`config.mk`:
```
export PLATFORM = ihp-sg13g2
export DESIGN_NAME = clock_divider
export DESIGN_NICKNAME = d
export VERILOG_FILES = /design/src/rtl/clock_divider.sv
export SDC_FILE = /design/constraint.sdc
export NUM_CORES = 1
export LEC_CHECK = 0
export ABC_AREA = 1
export BUFFER_PORTS_ARGS = -buffer_cell sg13g2_buf_2
export CORE_MARGIN = 20
export CORE_UTILIZATION = 40
export DETAILED_ROUTE_END_ITERATION = 16
export GPL_ROUTABILITY_DRIVEN = 0
export PLACE_DENSITY_LB_ADDON = 0.1
export SLEW_MARGIN = 0
export SYNTH_ARGS = -nofsm -noshare
export SYNTH_HDL_FRONTEND = slang
export SYNTH_SLANG_ARGS = --single-unit
```
`constraint.sdc`:
```
create_clock -name i_clk -period 1.55 [get_ports i_clk]
set_clock_uncertainty 0.2 [all_clocks]
set_input_delay 0.155 -clock i_clk [delete_from_list [all_inputs] [get_ports i_clk]]
set_output_delay 0.155 -clock i_clk [all_outputs]
set_load 0.05 [all_outputs]
```
`src/rtl/clock_divider.sv`:
```
// Gated programmable-rate serial clock: a burst of NUM_PERIODS periods per start.
// Optional macro CLOCK_DIVIDER_DONE_PULSE_EN adds a one-cycle o_done pulse.
module clock_divider #(
  parameter int unsigned DEFAULT_DIV = 2,
  parameter int unsigned NUM_PERIODS = 8
) (
  input  logic       i_clk,
  input  logic       i_rst,
  input  logic [8:0] i_config,
  input  logic       i_start_n,
  output logic       o_idle,
  output logic       o_clk
`ifdef CLOCK_DIVIDER_DONE_PULSE_EN
  ,
  output logic       o_done
`endif
);

  localparam int unsigned PW = $clog2(NUM_PERIODS) + 1;
  localparam logic [PW-1:0] PER_LAST = PW'(NUM_PERIODS - 1);

  typedef enum logic [1:0] {
    IDLE,
    SETUP,
    RUN
  } state_t;

  state_t        state_q, state_n;
  logic [7:0]    div_q, div_n;
  logic [7:0]    ph_q, ph_n;
  logic [PW-1:0] per_q, per_n;
  logic          clk_q, clk_n;
  logic          idle_q, idle_n;
  logic          done_n;

  logic [7:0] eff_div;
  logic [7:0] low_len;
  logic [7:0] ph_inc;
  logic       ph_last;
  logic       per_last;

  assign eff_div  = (div_q < 8'd2) ? 8'd2 : div_q;
  assign low_len  = eff_div - {1'b0, eff_div[7:1]};
  assign ph_inc   = ph_q + 8'd1;
  assign ph_last  = (ph_q == (eff_div - 8'd1));
  assign per_last = (per_q == PER_LAST);

  // State, counters and registered outputs
  always_ff @(posedge i_clk) begin
    if (i_rst) begin
      state_q <= IDLE;
      div_q   <= 8'(DEFAULT_DIV);
      ph_q    <= '0;
      per_q   <= '0;
      clk_q   <= 1'b0;
      idle_q  <= 1'b1;
    end else begin
      state_q <= state_n;
      div_q   <= div_n;
      ph_q    <= ph_n;
      per_q   <= per_n;
      clk_q   <= clk_n;
      idle_q  <= idle_n;
    end
  end

  // Next-state: config/start in IDLE, phase and period counting in RUN
  always_comb begin
    state_n = state_q;
    div_n   = div_q;
    ph_n    = ph_q;
    per_n   = per_q;
    clk_n   = 1'b0;
    idle_n  = idle_q;
    done_n  = 1'b0;
    unique case (state_q)
      IDLE: begin
        idle_n = 1'b1;
        ph_n   = '0;
        per_n  = '0;
        if (i_config[0]) begin
          div_n = i_config[8:1];
        end else if (!i_start_n) begin
          state_n = SETUP;
          idle_n  = 1'b0;
        end
      end
      SETUP: begin
        state_n = RUN;
        idle_n  = 1'b0;
        ph_n    = '0;
        per_n   = '0;
        clk_n   = 1'b0;
      end
      RUN: begin
        idle_n = 1'b0;
        if (ph_last) begin
          ph_n = '0;
          if (per_last) begin
            state_n = IDLE;
            idle_n  = 1'b1;
            per_n   = '0;
            done_n  = 1'b1;
          end else begin
            per_n = per_q + 1'b1;
          end
        end else begin
          ph_n  = ph_inc;
          clk_n = (ph_inc >= low_len);
        end
      end
      default: begin
        state_n = IDLE;
        idle_n  = 1'b1;
      end
    endcase
  end

  assign o_idle = idle_q;
  assign o_clk  = clk_q;

`ifdef CLOCK_DIVIDER_DONE_PULSE_EN
  logic done_q;

  // Completion pulse; cleared by reset so an aborted burst never reports
  always_ff @(posedge i_clk) begin
    if (i_rst) done_q <= 1'b0;
    else       done_q <= done_n;
  end

  assign o_done = done_q;
`else
  logic unused_done;
  assign unused_done = done_n;
`endif

endmodule

```
# Word-level counts from Yosys, hierarchy flattened
# Index checks and enable logic that the tools add are counted.
[totals] regBits=24 in_bits=12 out_inout_bits=2 wordCells=44
[op_classes] addsub=4 magnitude_cmp=2 eq_ne=8 n_mux=16 bitwise_logic=1 reduce_logical=7
[ops] op="$mux W8" n=2
[ops] op="$pmux W8 S2" n=1
[ops] op="$add A8 B1 Y8 const B" n=1
[ops] op="$eq A8 B8 Y1" n=1
[ops] op="$ge A8 B8 Y1" n=1
[ops] op="$lt A8 B2 Y1 const B" n=1
[ops] op="$mux W2" n=4
[ops] op="$mux W4" n=2
[ops] op="$ne A2 B2 Y1 const B" n=4
[ops] op="$pmux W4 S2" n=1
[ops] op="$sub A8 B1 Y8 const B" n=1
[ops] op="$sub A8 B7 Y8" n=1
[ops] op="$pmux W2 S3" n=1
[ops] op="$add A4 B1 Y4 const B" n=1
[ops] op="$eq A4 B3 Y1 const B" n=1
[ops] op="$mux W1" n=4
[ops] op="$reduce_and A2 Y1" n=2
[ops] op="$reduce_and A4 Y1" n=1
[ops] op="$pmux W1 S3" n=1
[ops] op="$reduce_or A3 Y1" n=1
[ops] op="$eq A2 B1 Y1 const B" n=1
[ops] op="$eq A2 B2 Y1 const B" n=1
[ops] op="$logic_not A2 Y1" n=1
[ops] op="$reduce_bool A2 Y1" n=1
[ops] op="other kinds (2)" n=2

# Longest topological paths before layout
# Gate-level depths: netlist of run 1.
[logic_depth] word_depth=6 depth_mapped=15 depth_no_buf=15

# Worst setup path after synthesis of run 1
# OpenSTA, ideal clock, no wires.
[synth_path] kind="reg2reg" startpoint="register div_q[4]" endpoint="register per_q[1]" setup_ps=120 arrival_time_ps=1274 required_time_ps=1230 setup_slack_ps=-44 stages_incl_launch_ff=14 path_buffers=0 period_less_slack_ps=1594 path_cell_list="dfrbpq_1 -> nor2_2 -> nand3_1 -> nand3_1 -> nor2_2 -> nand2_1 -> nand2_1 -> nand2_1 -> a21oi_1 -> nand3_1 -> nand2_2 -> nand2_2 -> nand2_1 -> nor2b_2"
[synth_between] elab_chain_len=6
[synth_rtl] element="start: declaration" line="29" rtl="logic [7:0] div_q, div_n;"
[synth_rtl] element="start signal: assignment" line="52" rtl="div_q <= 8'(DEFAULT_DIV);"
[synth_rtl] element="start signal: assignment" line="59" rtl="div_q <= div_n;"
[synth_rtl] element="$lt A8 B2 Y1" line="42" rtl="assign eff_div = (div_q < 8'd2) ? 8'd2 : div_q;"
[synth_rtl] element="$mux W8 (*)" line="42"
[synth_rtl] element="$sub A8 B1 Y8 (*)" line="45" rtl="assign ph_last = (ph_q == (eff_div - 8'd1));"
[synth_rtl] element="$eq A8 B8 Y1 (*)" line="45"
[synth_rtl] element="$ne A2 B2 Y1 (no line) (*)"
[synth_rtl] element="$reduce_and A2 Y1 (no line) (*)"
[synth_rtl] element="end signal: assignment" line="61" rtl="per_q <= per_n;"
[synth_rtl] element="end: declaration" line="31" rtl="logic [PW-1:0] per_q, per_n;"
# Every way passes the cells marked *; elsewhere a longest branch is shown, timed or not.
# A chain may end at the register's enable or synchronous reset.

# Final worst setup path of run 1
[layout_path] startpoint="register div_q[6]" endpoint="register per_q[1]"
# The elaborated chain is that of the path after synthesis.

==> reports/metrics.yaml, run 1 <==
run_status:
  outcome: "complete, but fails checks"
  violations: "negative setup slack"
synthesis:
  synth.distinct_cells: 22
  seq_area_frac_synth: 0.403
  ys_ff_latch: 24
  synth_area_sq_um: 2920
  yosys_warnings: 1
  syn_avg_cell_area_sq_um: 12.4
  syn_inst: 235
floorplan:
  coreArea_sq_um: 6740
  io_pins: 14
  die_y_um: 125
  die_width_um: 125
  dieArea_sq_um: 15700
  start_util: 0.433
  tap_cells: 0
  fp-row-count: 21
grt:
  antenna_found_initial: 0
  gr-total-overflow: 0
  grt_start_max_net_pins: 9
  grt_pass1_vias: 1665
  grt_pass1_wl_mm: 8.98
  grt_usage: 0.0504
sta:
  min_period_ns: 1.72
  worst_pin_slew_ns: 0.225
  rsz0062_at_grt: "true"
  setup_ws_ns: -0.172
  fin_setup_tns_ns: -1.78
  period_share: 1.11
  slew_headroom: 0.910
  finalHoldViolCount: 0
  drv_slew: 0
  fmax_ghz: 0.581
  drv_fanout: 0
  setup_violations: 15
routing:
  drcViolationCount: 0
  drtAntennaViolNets: 0
  dr.pass1.iters: 4
  wl_metal2_mm: 2.83
  routed_wl_mm: 5.51
  vias: 1629
  wl_metal4_um: 91
  vias_per_cell: 4.86
  drt_iter0_drc: 36
  dr_wl_metal3_mm: 2.59
  wl_per_cell_um: 16.5
pwr:
  p_clk_frac: 0.200
  switching_share: 0.198
  powerDensity_nw_per_um2: 351
  p_leak_nw: 190
  p_seq_frac: 0.634
  p_comb_frac: 0.166
  power.switching_mw: 0.273
  power.internal_mw: 1.11
  vdd_drop_max_uv: 3770
run:
  cap_violations: 0
clocking:
  cts_tree: "built"
  clk_pin_slew_worst_paths_ns: 0.05
  clock_path_buffers: 2
  clock_latency_ns: 0.19
  numCtsBuffers: 5
  clock_sinks: 24
  root_buffer: "buf_4"
  h-tree-depth: 2
placement:
  dp_hpwl_mm: 4.26
  place.port_buffers: 13
  dpl_cell_area_sq_um: 3470
  placed_cells: 307
setup_path:
  critPathRequiredTime_ns: 1.42
  critPathMaxFanout: 5
  arrival_ns: 1.60
  critPathLaunchType: "flip-flop"
  path_class: "flip-flop to flip-flop"
  cp-end-kind: "flip-flop"
cells_and_area:
  fin_nets: 346
  layout-drive-gt1-share: 0.182
  n_antenna_cell: 0
  synthToLayoutAreaGrowth_pct: 34.7
  layout_common_cells: "nand2_1, buf_1, inv_1"
  layout_commonest_cell: "nand2_1"
  fin_util: 0.583
  instances_no_fill: 335
  n_fill_cell: 402
  fin_area_sq_um: 3930
min_path:
  hp-class: "input port to flip-flop"
[power by group through the flow]
stage          combinational (mW)  sequential, mW  clock [mW]
6_report                    0.229           0.874       0.276
3_3_place_gp                0.189           0.883           0
2_1_floorplan               0.113           0.890           0
3_5_place_dp                0.190           0.883           0
4_1_cts                     0.216           0.872       0.289
5_1_grt                     0.255           0.875       0.309
[final cells by class]
class / count / area [sq um] / area share
Multi-Input combinational cell: 173 / 1630 / 0.414
Sequential cell: 24 / 1180 / 0.301
Timing Repair Buffer: 72 / 662 / 0.168
Inverter: 34 / 191 / 0.0485
Tie cell: 24 / 174 / 0.0443
Clock buffer: 8 / 94.3 / 0.0240
[per-stage QoR]
step                      worst slack (ns)  hold slack (ns)  power (mW)
after global routing                -0.331          0.00175        1.44
final                               -0.172           0.0197        1.38
after floorplan                   0.000601           0.0144        1.00
after detailed placement            -0.182           0.0800        1.07
after global placement              -0.152           0.0779        1.07
after CTS                           -0.145          0.00357        1.38
[worst max-delay path, cell delays in order, from the launching register on]
cell,delay [ns]
dfrbpq_2,0.19
nor2_2,0.06
nand3_1,0.17
nand3_1,0.12
buf_1,0.10
nand2_2,0.06
nand2_2,0.04
nand2_2,0.05
nand2_2,0.04
nand2_2,0.05
nor2_2,0.05
nand3_1,0.12
nand2_2,0.10
nand2_2,0.10
nand2_1,0.06
nor2b_2,0.09
[state kept, by name, indices dropped and copies added, names as in the netlist]
name,cells
div_q,8
o_clk,1
ph_q,8
o_idle,1
per_q,4
state_q,2
[per-layer routing]
metal | up-vias | part of all wire | track usage
Metal1 | 938 | - | -
Metal2 | 677 | 0.51 | 0.117
Metal3 | 14 | 0.47 | 0.0881
Metal4 | 0 | 0.017 | 0
Metal5 | - | 0 | 0
[logic make-up (layout without fill, tap and decap cells)]
family	count (synthesis)	in the layout	share of synthesized area
and+or+nand+nor	122	122	0.339
buffers and inverters	37	114	0.0715
other	1	24	0.00249
xor gates and xnor gates	13	13	0.0646
DFF	24	24	0.403
AOI/OAI and AO/OA	38	38	0.120
[worst paths after layout]
path,end,slack (ns),cells after the start,from
setup / recovery,per_q[1]$_SDFFE_PP0P_,-0.17,15,div_q[6]$_SDFFE_PP0P_
hold / removal,o_idle$_SDFF_PP1_,0.02,3,i_config[0]
setup reg to reg,per_q[1]$_SDFFE_PP0P_,-0.17,15,div_q[6]$_SDFFE_PP0P_
hold reg to reg,per_q[3]$_SDFFE_PP0P_,0.10,2,per_q[3]$_SDFFE_PP0P_
[synthesized netlist by cell type]
library cell | instances | area share
a21oi_1 | 20 | 0.062
nor2b_1 | 2 | 0.0062
nor2_1 | 18 | 0.045
xor2_1 | 1 | 0.0050
nand2b_1 | 1 | 0.0031
nor2b_2 | 1 | 0.0044
xnor2_1 | 12 | 0.060
buf_1 | 3 | 0.0075
tiehi | 1 | 0.0025
nand2_2 | 4 | 0.015
inv_1 | 33 | 0.062
nand2b_2 | 1 | 0.0050
dfrbpq_1 | 24 | 0.40
nor3_1 | 3 | 0.0093
nand3_1 | 20 | 0.062
nor4_1 | 1 | 0.0037
nor2_2 | 5 | 0.019
o21ai_1 | 15 | 0.047
inv_2 | 1 | 0.0025
nand2_1 | 64 | 0.16
nand4_1 | 2 | 0.0075
a22oi_1 | 3 | 0.011
[timing repair]
action	4_1_cts	5_1_grt
endpoints found under the hold margin	10	0
cloned	0	0
setup endpoints to repair	15	15
pin swaps	2	8
setup buffers	7	1
gates resized for setup	10	18
hold buffers	12	0
Power figures use the tool's default switching activity.
==> run 2: changes to the inputs <==
==> constraint.sdc (replaced) <==
create_clock -name i_clk -period 1.7 [get_ports i_clk]
set_clock_uncertainty 0.2 [all_clocks]
set_input_delay 0.17 -clock i_clk [delete_from_list [all_inputs] [get_ports i_clk]]
set_output_delay 0.17 -clock i_clk [all_outputs]
set_load 0.05 [all_outputs]
==> reports/metrics.yaml, run 2 (same netlist as run 1, synthesis figures left out) <==
setup_path:
  critPathMaxFanout: 5
  cp-end-kind: "flip-flop"
  path_cells: "nor2_2 -> nand3_1 -> nand3_1 -> buf_1 -> nand2_2 -> xnor2_1 -> a21oi_2 -> nand3_1 -> buf_1 -> buf_1 -> o21ai_1 -> nand2_1 -> nor2_1"
  path_class: "flip-flop to flip-flop"
  slowest_stage: "dfrbpq_2"
  arrival_ns: 1.61
  critPathLaunchType: "flip-flop"
  critPathRequiredTime_ns: 1.57
  cpPeakStageDelay_ns: 0.19
routing:
  routed_wl_mm: 5.14
  drtAntennaViolNets: 0
  drcViolationCount: 0
  vias: 1540
  dr.pass1.iters: 4
  vias_per_cell: 4.84
  wl_per_cell_um: 16.1
  drt_iter0_drc: 37
grt:
  grt_pass1_wl_mm: 8.88
  gr-total-overflow: 0
  grt_start_max_net_pins: 9
  grt_usage: 0.0491
  antenna_found_initial: 0
  grt_pass1_vias: 1640
sta:
  slew_headroom: 0.917
  period_share: 1.02
  drv_slew: 0
  fmax_ghz: 0.577
  worst_pin_slew_ns: 0.208
  drv_fanout: 0
  hold_slack_ns: 0.0335
  setup_ws_ns: -0.0328
  finalHoldViolCount: 0
  fin_setup_tns_ns: -0.0947
  min_period_ns: 1.73
  rsz0062_at_grt: "true"
  setup_violations: 5
cells_and_area:
  n_fill_cell: 408
  layout_common_cells: "nand2_1, inv_1, buf_1"
  fin_nets: 332
  synthToLayoutAreaGrowth_pct: 29.9
  fin_util: 0.562
  reg_top3: "div_q (8), ph_q (8), per_q (4)"
  seq_area_sq_um: 1180
  fin_area_sq_um: 3790
  n_antenna_cell: 0
  layout_commonest_cell: "nand2_1"
  multi_input_area_sq_um: 1630
  layout-drive-gt1-share: 0.182
clocking:
  root_buffer: "buf_4"
  clock_sinks: 24
  h-tree-depth: 2
  cts_tree: "built"
  clk_pin_slew_worst_paths_ns: 0.04
  clock_path_buffers: 2
  clock_latency_ns: 0.19
  numCtsBuffers: 5
floorplan:
  fp-row-count: 21
  start_util: 0.433
  tap_cells: 0
  io_pins: 14
  dieArea_sq_um: 15700
  die_width_um: 125
  die_y_um: 125
  coreArea_sq_um: 6740
run:
  cap_violations: 0
run_status:
  violations: "negative setup slack"
  outcome: "complete, but fails checks"
pwr:
  p_leak_nw: 197
  powerDensity_nw_per_um2: 321
  power_mw: 1.22
  vdd_drop_max_uv: 7980
placement:
  place.port_buffers: 13
  dp_hpwl_mm: 4.05
  dpl_cell_area_sq_um: 3390
min_path:
  hp-class: "input port to flip-flop"
==> run 2: per-stage QoR <==
step	setup WS (ns)	instances
2_1_floorplan	0.106	258
3_3_place_gp	0.00635	297
3_5_place_dp	-0.0360	297
4_1_cts	-0.00329	317
5_1_grt	-0.183	318
6_report	-0.0328	318
==> run 2: path summary, 6_finish.rpt <==
path                         startpoint                       to  slack [ns]  depth (start not counted)
setup / recovery  div_q[6]$_SDFFE_PP0P_    per_q[0]$_SDFFE_PP0P_       -0.03                         13
hold / removal                    i_rst  state_q[1]$_SDFFE_PP0P_        0.03                          4
setup reg to reg  div_q[6]$_SDFFE_PP0P_    per_q[0]$_SDFFE_PP0P_       -0.03                         13
hold reg to reg   per_q[3]$_SDFFE_PP0P_    per_q[3]$_SDFFE_PP0P_        0.09                          2
==> run 2: worst max-delay path: cells and delay by family (launching register included) <==
| kind | cells | cell delay, ns |
|---|---|---|
| xor+xnor | 1 | 0.11 |
| simple gates | 7 | 0.68 |
| buf+inv | 3 | 0.29 |
| compound gates | 2 | 0.16 |
| flops | 1 | 0.19 |
==> run 2: routing by layer <==
layer | global-route usage | vias up | wire length (um)
Metal4 | 0.00179 | 0 | 105
Metal5 | 0 | - | 0
Metal2 | 0.111 | 621 | 2670
Metal3 | 0.0863 | 10 | 2360
Metal1 | - | 909 | -
==> run 2: final cells by class <==
cell class / instances / share of cell area
clock buffer: 5 / 0.0191
inverter: 34 / 0.0502
multi-input combinational: 173 / 0.430
sequential: 24 / 0.311
tie: 24 / 0.0459
timing repair buffer: 58 / 0.144
==> run 2: power by group <==
group / total (mW) / internal (mW) / switching [mW]
registers: 0.796 / 0.786 / 0.00977
logic: 0.198 / 0.0862 / 0.112
clock network: 0.221 / 0.108 / 0.113
==> run 2: what timing repair did <==
| action | CTS | global route |
|---|---|---|
| setup buffers | 4 | 2 |
| gates resized for setup | 2 | 26 |
| hold buffers | 11 | 0 |
| pin swaps | 3 | 12 |
| hold endpoints to repair | 10 | 0 |
| endpoints found under the setup margin | 12 | 15 |
